**src/rtl/time_fmt_conv_pipe.sv**
```systemverilog
// Two-stage, valid-qualified 24h -> 12h/24h display-time converter with range check,
// last-good hold on bad samples, and a mode-change flash indicator.
module time_fmt_conv_pipe #(
  parameter int unsigned HOUR_W       = 5,
  parameter int unsigned MIN_W        = 6,
  parameter int unsigned SEC_W        = 6,
  parameter int unsigned FLASH_CYCLES = 50000000,
  parameter int unsigned TIME_W       = HOUR_W + MIN_W + SEC_W
) (
  input  logic              clk,
  input  logic              reset,
  input  logic              mod12_24,
  input  logic              in_valid,
  input  logic [TIME_W-1:0] in_disp_time,
  output logic              out_valid,
  output logic [TIME_W-1:0] out_disp_time,
  output logic              led0,
  output logic              err,
  output logic              mode_flash
);

  localparam int unsigned CNT_W = (FLASH_CYCLES == 0) ? 1 : $clog2(FLASH_CYCLES + 1);

  logic [HOUR_W-1:0] w_hh;
  logic [MIN_W-1:0]  w_mm;
  logic [SEC_W-1:0]  w_ss;
  logic              w_bad;

  assign w_hh  = in_disp_time[TIME_W-1 -: HOUR_W];
  assign w_mm  = in_disp_time[SEC_W +: MIN_W];
  assign w_ss  = in_disp_time[SEC_W-1:0];
  assign w_bad = (w_hh > HOUR_W'(23)) | (w_mm > MIN_W'(59)) | (w_ss > SEC_W'(59));

  logic              r_s1_valid;
  logic [TIME_W-1:0] r_s1_time;
  logic              r_s1_mode;
  logic              r_s1_bad;

  // Mode is captured alongside the sample so later mode changes cannot affect it.
  always_ff @(posedge clk) begin
    if (!reset) begin
      r_s1_valid <= 1'b0;
      r_s1_time  <= '0;
      r_s1_mode  <= 1'b0;
      r_s1_bad   <= 1'b0;
    end else begin
      r_s1_valid <= in_valid;
      if (in_valid) begin
        r_s1_time <= in_disp_time;
        r_s1_mode <= mod12_24;
        r_s1_bad  <= w_bad;
      end
    end
  end

  logic [HOUR_W-1:0] w_s1_hh;
  logic [HOUR_W-1:0] w_conv_hh;
  logic              w_pm;
  logic [TIME_W-1:0] w_conv_time;

  assign w_s1_hh = r_s1_time[TIME_W-1 -: HOUR_W];

  always_comb begin
    w_conv_hh = w_s1_hh;
    w_pm      = 1'b0;
    if (r_s1_mode) begin
      if (w_s1_hh == '0) begin
        w_conv_hh = HOUR_W'(12);
      end else if (w_s1_hh == HOUR_W'(12)) begin
        w_pm = 1'b1;
      end else if (w_s1_hh > HOUR_W'(12)) begin
        w_conv_hh = w_s1_hh - HOUR_W'(12);
        w_pm      = 1'b1;
      end
    end
  end

  assign w_conv_time = {w_conv_hh, r_s1_time[MIN_W+SEC_W-1:0]};

  // Bad samples still pulse out_valid but leave the displayed time untouched.
  always_ff @(posedge clk) begin
    if (!reset) begin
      out_valid     <= 1'b0;
      out_disp_time <= '0;
      led0          <= 1'b0;
      err           <= 1'b0;
    end else begin
      out_valid <= r_s1_valid;
      if (r_s1_valid) begin
        if (r_s1_bad) begin
          err <= 1'b1;
        end else begin
          err           <= 1'b0;
          out_disp_time <= w_conv_time;
          led0          <= w_pm;
        end
      end
    end
  end

  logic             r_mode_prev;
  logic [CNT_W-1:0] r_flash_cnt;
  logic [CNT_W-1:0] w_flash_cnt_next;

  always_comb begin
    w_flash_cnt_next = r_flash_cnt;
    if (mod12_24 != r_mode_prev) begin
      w_flash_cnt_next = CNT_W'(FLASH_CYCLES);
    end else if (r_flash_cnt != '0) begin
      w_flash_cnt_next = r_flash_cnt - CNT_W'(1);
    end
  end

  // mode_flash tracks the counter's next value so it is high exactly while the count is non-zero.
  always_ff @(posedge clk) begin
    r_mode_prev <= mod12_24;
    if (!reset) begin
      r_flash_cnt <= '0;
      mode_flash  <= 1'b0;
    end else begin
      r_flash_cnt <= w_flash_cnt_next;
      mode_flash  <= (w_flash_cnt_next != '0);
    end
  end

endmodule

```
**config.mk**
```make
export PLATFORM = asap7
export DESIGN_NAME = time_fmt_conv_pipe
export DESIGN_NICKNAME = d
export VERILOG_FILES = /design/src/rtl/time_fmt_conv_pipe.sv
export SDC_FILE = /design/constraint.sdc
export NUM_CORES = 1
export LEC_CHECK = 0
export BUFFER_PORTS_ARGS = -buffer_cell BUFx2_ASAP7_75t_R
export CORE_ASPECT_RATIO = 0.7
export CORE_UTILIZATION = 55
export CORNER = TC
export CTS_CLUSTER_DIAMETER = 20
export DETAILED_ROUTE_END_ITERATION = 7
export PLACE_DENSITY = 0.77
export SETUP_SLACK_MARGIN = 15.0
export SLEW_MARGIN = 0
export SYNTH_ARGS = -nofsm -noshare
export SYNTH_HDL_FRONTEND = slang
export SYNTH_SLANG_ARGS = --single-unit
export TNS_END_PERCENT = 5
```
**constraint.sdc**
```tcl
# times in ps, capacitances in fF
create_clock -name clk -period 420 [get_ports clk]
set_input_delay 42 -clock clk [delete_from_list [all_inputs] [get_ports clk]]
set_output_delay 42 -clock clk [all_outputs]
set_load 3 [all_outputs]
```
==> key figures, run 1 <==
Yosys
  • Area leader, netlist: DFFHQNx1
  • Post-Syn Area: 47.1 µm²
  • Ys flop type: DFFHQNx1
  • Syn Nets: 371
  • Cell count after synthesis: 350
  • Count leader, synth: DFFHQNx1
  • FFs w/ async S/R, synth: 0
  • Yosys top cell area share: 0.421
  • Post-synthesis sequential area ratio: 0.421
  • Yosys cell types: 30
  • Post-synthesis register bit count: 68
  • YS warnings: 1
  • Mean Syn Cell Area: 0.134 µm²
  • Synth top area cells: DFFHQNx1 (42%), OA211x2 (9.4%), NAND2x1 (7.6%)
  • Commonest cells post-synth: DFFHQNx1 (68), NAND2x1 (41), INVx1 (39)

Setup path
  • Largest fanout on the critical path: 11
  • Critical Path End Type: flip-flop
  • Crit path required time: 477 ps
  • Critical path arrival: 420 ps
  • Critical path class: reg -> reg
  • R2R Path End: mode_flash
  • R2R cell count: 8
  • Crit Reg-Reg Startpoint: r_flash_cnt[8]
  • Crit path launch type: flip-flop
  • Crit path launch: r_flash_cnt[8]
  • Setup slack, reg-to-reg: 57 ps
  • Crit path to: mode_flash

Cells and area
  • N_diodes: 0
  • Final #Nets: 411
  • Area grow syn2layout: 11.0%
  • Fillcell total: 434
  • Share of layout cells above drive strength 1: 0.422

Drt
  • M2 wire length: 349 µm
  • DRT Pass-1 Iters: 4
  • Routed wire length: 819 µm
  • Via density: 7.22
  • DR WL M3: 325 µm
  • M4 wire length: 109 µm
  • Post-route ant nets: 0
  • DR WL/cell: 1.82 µm
  • DRT iter0 DRCs: 105
  • Via count: 3,243
  • DRC Markers: 0

Power and ir drop
  • Leak: 0.0432 µW
  • Worst IR Drop VDD: 4.45 mV
  • Power, Total: 479 µW
  • Pwr/cell area: 9160 nW/µm²

Global routing
  • Largest net degree at the start of global routing: 34
  • Vias in the first global route: 2,959
  • GRT Util Overall: 0.0821
  • Total gr overflow: 0
  • First-pass GRT wire length: 1340 µm

Placement
  • HPWL after DPL: 601 µm
  • IO Port Bufs: 41
  • Routability cong.: 0.593
  • Dpl ws: 65.4 ps

Timing
  • Final setup viols: 0
  • Min Tclk post-route: 363 ps
  • WHS: 6.43 ps
  • Setup ws final: 57.4 ps
  • Least-Margin Pin Slew: 149 ps
  • RSZ-0062 raised after global routing: false
  • Final hold violation count: 0
  • FMAX: 2760 MHz
  • Skew final: 3.65 ps
  • Final Cycle Share: 0.863
  • Slew Limit Fails: 0
  • Rel. slew slack: 0.533
  • Setup TNS: 0 ps

Min path
  • Hold crit path type: in -> reg

Die
  • Die width: 13.1 µm
  • Starting density of the core: 0.565
  • Chip Height: 9.74 µm
  • DIE AREA: 127 µm²
  • Boundary Pins: 42
  • Cell Rows: 28
  • Core area: 83.3 µm²

Clock network
  • Clock Pin Slew Worst Setup and Hold Paths: 21 ps
  • H-tree depth: 3
  • Clock sinks: 68
  • Skew-Pair Late Insertion Delay: 61 ps
  • Post-CTS setup buffer count: 0
  • Clock Tree Root: BUFx4
  • CTS tree: done
  • CTS buffer count: 9
  • Clk buf depth: 2

Job
  • Max cap viols: 0

Run status
  • Status: finished, final reports clean
flip-flops by register name, summed over array words and instances (netlist names):
register	flops
r_s1_mode	1
led0	1
out_valid	1
r_s1_bad	1
r_s1_time	17
r_flash_cnt	26
out_disp_time	17
r_s1_valid	1
err	1
r_mode_prev	1
mode_flash	1
routing by layer:
| metal | share of wire | track usage | vias up |
|---|---|---|---|
| M1 | - | - | 1290 |
| M2 | 0.43 | 0.219 | 1705 |
| M3 | 0.40 | 0.122 | 212 |
| M4 | 0.13 | 0.0355 | 36 |
| M5 | 0.042 | 0.0335 | 0 |
| M6 | 0 | 0 | 0 |
| M7 | 0 | 0 | - |
critical path: stages, from the launching register on:
cell	delay [ps]
DFFHQNx1	71
AND3x1	56
NAND3x1	20
OR3x2	46
BUFx3	32
AO31x2	23
OR5x1	36
OR5x1	48
OA21x2	25
metrics by stage:
step / util / area (µm²) / instances
floorplan: - / 47.1 / 350
global placement: 0.607 / 50.5 / 433
detailed placement: 0.607 / 50.5 / 433
CTS: 0.626 / 52.2 / 448
global route: 0.627 / 52.2 / 449
finish: 0.627 / 52.2 / 449
timing repair:
action,CTS,global route
hold buffers,1,1
endpoints found under the hold margin,1,1
resized for setup,0,0
placed cells by master, fill, tap and decap left out:
cell      Yosys  layout
AOI21x1       8       8
AND2x2       28      28
DFFHQNx1     68      68
BUFx3         1       3
OR5x1         5       5
AO31x2        4       4
OR2x2         1       1
XNOR2x2      10      10
NAND3x1       3       3
OA211x2      38      38
INVx3         0       1
AO32x1        1       1
BUFx10        0       2
AND4x1       10      10
NOR2x1        8       8
INVx1        39      39
AND3x1       21      21
OA222x2       2       2
AO21x1       15      15
BUFx2        14      45
OR3x1         5       5
AND5x1        2       2
OA21x2       13      13
XOR2x2        3       3
BUFx4         0       9
AO211x2       1       1
NAND2x1      41      41
OR3x2         1       1
AND4x2        3       3
NAND2x2       1       1
OR4x1         1       1
AND5x2        1       1
worst min-delay path by stage:
stage                        start          end  cells past startpoint
final                     mod12_24  r_mode_prev                      2
after detailed placement  mod12_24  r_mode_prev                      1
after global routing      mod12_24  r_mode_prev                      2
after global placement    mod12_24  r_mode_prev                      1
after CTS                 in_valid   r_s1_valid                      2
after floorplan           mod12_24  r_mode_prev                      0
final cells by class:
cell class / instances / area, µm² / share of cell area
Clock buffer: 13 / 1.47 / 0.0282
Clock inverter: 1 / 0.0729 / 0.00140
Inverter: 39 / 1.71 / 0.0327
Multi-Input combinational cell: 226 / 24.1 / 0.462
Sequential cell: 68 / 19.8 / 0.380
Tap cell: 56 / 1.63 / 0.0313
Timing Repair Buffer: 46 / 3.40 / 0.0650
cell families (layout without fill, tap and decap cells):
family,Yosys count,after routing,synth area share
AOI/OAI and AO/OA,82,82,0.205
xor gates and xnor gates,13,13,0.0443
buffers and inverters,56,99,0.0660
DFF,68,68,0.421
and+or+nand+nor,131,131,0.264
where the power goes:
group / leakage, µW / switching, µW / internal [µW]
Clock: 0.00190 / 63.4 / 63.9
Combinational: 0.0260 / 60.2 / 64.1
Sequential: 0.0153 / 16.2 / 211
Total: 0.0432 / 140 / 339
No activity file was read; power rests on OpenSTA's default activity.
==> inputs of run 2 (changes only) <==
Settings changed: ABC_AREA set to 1.
==> run 2 against run 1 <==
  * Worst hold slack worse by 1.1 ps
  * Combinational power is 32% higher
  * Die area is 8.7% higher
  * Largest cell class unchanged
  * Via count is 10% higher
  * Power is 15% higher
  * Critical path type unchanged
  * Synthesized area is 11% higher
  * Synthesized cell count is 19% higher
==> key figures, run 2 <==
Run status
  • Status: finished, final reports clean

Drt
  • Via count: 3,574 (+10%)
  • DRC Markers: 0 (unchanged)
  • Routed wire length: 941 µm (+15%)
  • M2 wire length: 433 µm (+24%)
  • DRT iter0 DRCs: 42 (-60%)
  • Post-route ant nets: 0 (unchanged)
  • DR WL M3: 387 µm (+19%)
  • M4 wire length: 87 µm (-20%)
  • Via density: 6.59 (-8.7%)
  • DR WL/cell: 1.74 µm (-4.8%)
  • DRT Pass-1 Iters: 4 (unchanged)

Yosys
  • Yosys cell types: 26 (-13%)
  • Area leader, netlist: DFFHQNx1
  • Post-synthesis register bit count: 68 (unchanged)
  • Commonest cells post-synth: OA21x2 (69), DFFHQNx1 (68), INVx1 (65)
  • Cell count after synthesis: 418 (+19%)
  • FFs w/ async S/R, synth: 0 (unchanged)
  • Yosys top cell area share: 0.381 (-0.0404)
  • Post-synthesis sequential area ratio: 0.381 (-0.0404)
  • Syn Nets: 439 (+18%)
  • Count leader, synth: OA21x2
  • Ys flop type: DFFHQNx1
  • Post-Syn Area: 52.1 µm² (+11%)
  • YS warnings: 1 (unchanged)
  • Synth top area cells: DFFHQNx1 (38%), OA21x2 (14%), NAND2x1 (7.2%)
  • Mean Syn Cell Area: 0.125 µm² (-7.4%)

Setup path
  • CP bufs+invs: 0 (-1)
  • CP delay by family, top: simple AND/OR/NAND/NOR gates
  • Worst path cell trace: NAND2x2 -> NOR2x2 -> NAND2x2 -> NOR2x2 -> AOI21x1 -> NAND2x1 -> NAND2x1 -> NOR3x1 -> NAND2x1 -> NOR2x1 -> AOI21x1
  • R2R cell count: 11 (+3)
  • Setup slack, reg-to-reg: 69 ps (+11 ps)
  • Critical Path End Type: flip-flop
  • CP most frequent cell: NAND2x1
  • Largest fanout on the critical path: 7 (-4)
  • Slowest cell on the critical path: DFFHQNx1
  • Crit path launch type: flip-flop
  • Critical path class: reg -> reg
  • Critical Path Max Stage Delay: 69 ps (about the same)
  • Critical path arrival: 398 ps (-22 ps)
  • Crit Reg-Reg Startpoint: r_flash_cnt[0]
  • Crit path required time: 467 ps (-10 ps)
  • R2R Path End: mode_flash

Power and ir drop
  • Worst IR Drop VDD: 2.13 mV (-52%)
  • Seq pwr share: 0.407 (-0.067)
  • Switching share of power: 0.320 (+0.0276)
  • Internal Power: 374 µW (+10%)
  • Clk network pwr share: 0.294 (+0.028)
  • P_sw: 176 µW (+26%)
  • Combinational power share: 0.298 (+0.038)
  • Leak: 0.0493 µW (+14%)
  • Pwr/cell area: 9240 nW/µm² (+0.78%)

Die
  • Chip Height: 10.1 µm (+4.1%)
  • Core area: 90.5 µm² (+8.6%)
  • Boundary Pins: 42 (unchanged)
  • DIE AREA: 138 µm² (+8.7%)
  • Starting density of the core: 0.575 (+0.0101)
  • Die width: 13.6 µm (+4.4%)
  • Cell Rows: 29 (+3.6%)

Clock network
  • Clock Tree Root: BUFx4
  • Skew-Pair Late Insertion Delay: 63 ps (about the same)
  • Clock Pin Slew Worst Setup and Hold Paths: 23 ps (+2 ps)
  • H-tree depth: 3 (unchanged)
  • Clk buf depth: 2 (unchanged)
  • CTS buffer count: 9 (unchanged)
  • CTS tree: done
  • Post-CTS setup buffer count: 0 (unchanged)
  • Resized cells post-CTS: 0 (unchanged)
  • Clock sinks: 68 (unchanged)

Cells and area
  • Biggest register: r_flash_cnt
  • N_diodes: 0 (unchanged)
  • Biggest registers after layout: r_flash_cnt: 26 flops, out_disp_time: 17 flops, r_s1_time: 17 flops
  • Share of layout cells above drive strength 1: 0.395 (-0.0278)
  • Most common cell after layout, fill and taps aside: OA21x2
  • Register area: 19.8 µm² (unchanged)
  • Commonest non-fill, non-tap cells in the layout: OA21x2 (69), DFFHQNx1 (68), INVx1 (65)
  • Fillcell total: 470 (+8.3%)
  • Post-Route Utilization: 0.658 (+0.0310)
  • Multi-input gate area: 28.3 µm² (+17%)
  • Final Non-Filler Cells: 542 (+21%)
  • Largest register FFs: 26 (unchanged)
  • Area grow syn2layout: 14.4%
  • Final #Nets: 500 (+22%)

Global routing
  • Total gr overflow: 0 (unchanged)
  • Largest net degree at the start of global routing: 53 (+56%)
  • First-pass GRT wire length: 1520 µm (+13%)
  • GRT Util Overall: 0.0887 (+0.00666)
  • Vias in the first global route: 3,254 (+10%)

Placement
  • DP Cell Count: 509 (+18%)
  • HPWL after DPL: 703 µm (+17%)
  • Routability cong.: 0.579 (-2.4%)
  • Dpl ws: 81.7 ps (+16.3 ps)
  • IO Port Bufs: 41 (unchanged)

Timing
  • Rel. slew slack: 0.462 (-0.0711)
  • Least-Margin Pin Slew: 172 ps (+22.7 ps)
  • FMAX: 2850 MHz (+3.3%)
  • Skew final: 4.35 ps (+0.706 ps)
  • Final hold violation count: 0 (unchanged)
  • Final setup viols: 0 (unchanged)
  • Min Tclk post-route: 351 ps (-11.4 ps)
  • Setup TNS: 0 ps (unchanged)
  • Slew Limit Fails: 0 (unchanged)
  • Setup ws final: 68.8 ps (+11.4 ps)
  • RSZ-0062 raised after global routing: false
  • Final Cycle Share: 0.836 (-0.0272)

Job
  • Max cap viols: 0 (unchanged)

Min path
  • Hold EP: r_s1_time[16]
  • Hold Path Cell Cnt: 2 (unchanged)
  • Hold crit path type: in -> reg
  • HP Start: in_disp_time[16]
[run 2: metrics by stage]
stage / power, µW / hold WS [ps] / area (µm²)
floorplan: 370 / 31.4 / 52.1
global placement: 391 / 53.1 / 56.2
detailed placement: 392 / 53.2 / 56.2
CTS: 550 / 0.0744 / 58.6
global route: 567 / 0.932 / 59.6
finish: 550 / 5.35 / 59.6
[run 2: kinds of logic after synthesis]
family / after synthesis / synth area share
AO/OA/AOI/OAI: 115 / 0.235
XOR/XNOR: 12 / 0.0370
buffers and inverters: 79 / 0.0748
flip-flops: 68 / 0.381
AND/OR/NAND/NOR: 144 / 0.272
[run 2: worst max path at each step]
| stage | from | endpoint | slack [ps] | depth (start not counted) |
|---|---|---|---|---|
| 3_3_place_gp | r_flash_cnt[0] | mode_flash | 87 | 11 |
| 3_5_place_dp | r_flash_cnt[0] | mode_flash | 82 | 11 |
| 5_1_grt | r_flash_cnt[0] | mode_flash | 60 | 11 |
| 2_1_floorplan | r_flash_cnt[0] | mode_flash | 96 | 11 |
| 4_1_cts | r_flash_cnt[0] | mode_flash | 73 | 11 |
| 6_report | r_flash_cnt[0] | mode_flash | 69 | 11 |
[run 2: cell type report]
class	instances	share of cell area
timing repair buffer	63	0.0783
clock inverter	1	0.00122
tap	58	0.0284
sequential	68	0.333
multi-input combinational	271	0.476
clock buffer	15	0.0348
inverter	66	0.0487
[run 2: power groups by stage]
| stage | Sequential, µW | Combinational (µW) | Clock [µW] |
|---|---|---|---|
| floorplan | 230 | 140 | 0 |
| global placement | 231 | 160 | 0 |
| detailed placement | 231 | 161 | 0 |
| CTS | 224 | 162 | 164 |
| global route | 225 | 172 | 170 |
| finish | 224 | 164 | 162 |
[run 2: per-layer routing]
metal  track usage  part of all wire  up-vias
M1               -                 -     1458
M2           0.226              0.46     1887
M3           0.148              0.41      194
M4          0.0316             0.092       35
M5          0.0311             0.033        0
M6               0                 0        0
M7               0                 0        -
[run 2: timing repair]
action,in CTS,in global routing
endpoints found under the setup margin,0,0
endpoints found under the hold margin,4,13
hold buffers,4,13
==> inputs of run 3 (changes only) <==
Clock period 420 ps to 345 ps, I/O delays scaled along.
==> run 3 against run 2 <==
  * Combinational power grew 41%
  * Routed wire length grew 9.0%
  * Highest routed layer unchanged
  * Global-route usage grew 0.60 points
  * Count of clock-buffer cells in the layout shrank 1
  * Design area grew 4.6%
  * Register-to-register slack lost 47 ps
==> key figures, run 3 (same netlist as run 2, synthesis figures left out) <==
Setup path
  • R2R cell count: 11 (unchanged)
  • R2R Path End: mode_flash
  • Critical Path End Type: flip-flop
  • Crit path launch type: flip-flop
  • Setup slack, reg-to-reg: 21 ps (-47 ps)
  • Critical path class: reg -> reg
  • Critical path arrival: 372 ps (-26 ps)
  • Crit Reg-Reg Startpoint: r_flash_cnt[7]
  • Crit path required time: 394 ps (-73 ps)
  • Largest fanout on the critical path: 6 (-1)

Die
  • DIE AREA: 138 µm² (unchanged)
  • Die width: 13.6 µm (unchanged)
  • Core area: 90.5 µm² (unchanged)
  • Starting density of the core: 0.575 (unchanged)
  • Cell Rows: 29 (unchanged)
  • Chip Height: 10.1 µm (unchanged)
  • Boundary Pins: 42 (unchanged)

Clock network
  • Clk buf depth: 2 (unchanged)
  • Clock Pin Slew Worst Setup and Hold Paths: 22 ps (about the same)
  • CTS tree: done
  • Clock sinks: 68 (unchanged)
  • Skew-Pair Late Insertion Delay: 62 ps (about the same)
  • CTS buffer count: 9 (unchanged)
  • H-tree depth: 3 (unchanged)
  • Clock Tree Root: BUFx4

Timing
  • Final Cycle Share: 0.938 (+0.102)
  • Slew Limit Fails: 0 (unchanged)
  • Final hold violation count: 0 (unchanged)
  • Least-Margin Pin Slew: 122 ps (-50.1 ps)
  • Min Tclk post-route: 324 ps (-27.6 ps)
  • FMAX: 3090 MHz (+8.5%)
  • Final setup viols: 0 (unchanged)
  • Rel. slew slack: 0.618 (+0.156)
  • RSZ-0062 raised after global routing: false
  • Setup TNS: 0 ps (unchanged)
  • Skew final: 3.76 ps (-0.594 ps)

Job
  • Max cap viols: 0 (unchanged)

Global routing
  • GRT Util Overall: 0.0948 (+0.00604)
  • First-pass GRT wire length: 1620 µm (+6.9%)
  • Largest net degree at the start of global routing: 29 (-45%)
  • Total gr overflow: 0 (unchanged)
  • Vias in the first global route: 3,403 (+4.6%)

Cells and area
  • Biggest registers after layout: r_flash_cnt: 26 flops, out_disp_time: 17 flops, r_s1_time: 17 flops
  • Commonest non-fill, non-tap cells in the layout: OA21x2 (69), DFFHQNx1 (68), INVx1 (65)
  • Share of layout cells above drive strength 1: 0.441 (+0.0466)
  • Final #Nets: 536 (+7.2%)
  • Post-Route Utilization: 0.688 (+0.0301)
  • Biggest register: r_flash_cnt
  • Largest register FFs: 26 (unchanged)
  • Most common cell after layout, fill and taps aside: OA21x2
  • Design area: 62.3 µm² (+4.6%)
  • Area grow syn2layout: 19.7%
  • N_diodes: 0 (unchanged)

Placement
  • IO Port Bufs: 41 (unchanged)
  • Placed cell area: 57.3 µm² (+2.0%)
  • HPWL after DPL: 739 µm (+5.2%)
  • Routability cong.: 0.554 (-4.3%)

Drt
  • DRC Markers: 0 (unchanged)
  • Via count: 3,821 (+6.9%)
  • Routed wire length: 1030 µm (+9.0%)
  • DRT Pass-1 Iters: 3 (-1)
  • M4 wire length: 126 µm (+45%)
  • Post-route ant nets: 0 (unchanged)
  • DRT iter0 DRCs: 48 (+14%)
  • Via density: 6.62 (+0.43%)
  • DR WL M3: 450 µm (+16%)
  • M2 wire length: 424 µm (-2.1%)
  • DR WL/cell: 1.78 µm (+2.4%)

Min path
  • Hold Path Cell Cnt: 3 (+1)
  • Hold EP: r_s1_time[1]
  • Hold crit path type: in -> reg
  • HP Start: in_disp_time[1]

Run status
  • Status: finished, final reports clean

Power and ir drop
  • Combinational power share: 0.355 (+0.057)
  • Worst IR Drop VDD: 2.33 mV (+9.4%)
  • P_sw: 219 µW (+24%)
  • Leak: 0.0535 µW (+8.6%)
  • Power, Total: 655 µW (+19%)
  • Internal Power: 436 µW (+16%)
  • Pwr/cell area: 10,500 nW/µm² (+14%)
  • Switching share of power: 0.334 (+0.0147)
  • Clk network pwr share: 0.234 (-0.060)
  • Seq pwr share: 0.411 (+0.004)
-- run 3: cell count changes in the layout (fill, tap and decap cells not counted), sizes merged --
cell	before	now
BUF	78	113
-- run 3: per-stage QoR --
step | hold WS (ps) | setup WS, ps | instances
2_1_floorplan | 23.9 | 20.7 | 418
3_3_place_gp | 45.4 | 7.79 | 522
3_5_place_dp | 45.6 | 6.47 | 522
4_1_cts | 8.93 | 15.1 | 558
5_1_grt | 6.65 | 12.9 | 577
6_report | 10.6 | 21.4 | 577
-- run 3: worst max-delay path, stage by stage, from the launching register on --
cell      delay, ps
DFFHQNx1         63
NAND2x1          31
NOR2x2           25
NAND2x2          19
NOR2x2           22
AOI21x1          37
BUFx3            29
NAND2x1          11
AND2x2           24
NAND2x2          15
NOR3x1           17
AOI21x1          13
-- run 3: layout make-up --
class                   instances  area [µm²]
clock buffers                  14        1.46
clock inverters                 1      0.0729
fillers                       446        28.2
inverters                      66        2.90
multi-input cells             271        28.5
flip-flops and latches         68        19.8
well taps                      58        1.69
repair buffers                 99        7.83
-- run 3: timing repair --
action	in CTS	in global routing
hold buffers	18	0
setup buffers	3	19
gates resized for setup	1	3
pin swaps	1	12
endpoints found under the setup margin	1	1
hold endpoints to repair	18	0
-- run 3: how the worst max path moves through the flow --
stage	depth (start not counted)	to	from	slack, ps
after detailed placement	11	mode_flash	r_flash_cnt[3]	6
after global routing	11	mode_flash	r_flash_cnt[5]	13
after global placement	11	mode_flash	r_flash_cnt[3]	8
after floorplan	11	mode_flash	r_flash_cnt[0]	21
final	11	mode_flash	r_flash_cnt[7]	21
after CTS	11	mode_flash	r_flash_cnt[4]	15
-- run 3: per-layer routing --
metal / vias up / share of wire / GRT usage
M3: 221 / 0.44 / 0.160
M5: 0 / 0.025 / 0.0263
M7: - / 0 / 0
M6: 0 / 0 / 0
M2: 2037 / 0.41 / 0.240
M4: 34 / 0.12 / 0.0401
M1: 1529 / - / -
-- run 3: power by group through the flow --
stage / combinational [µW] / clock (µW) / sequential (µW)
floorplan: 171 / 0 / 280
global placement: 204 / 0 / 279
detailed placement: 206 / 0 / 279
CTS: 212 / 154 / 270
global route: 242 / 162 / 270
finish: 232 / 153 / 269
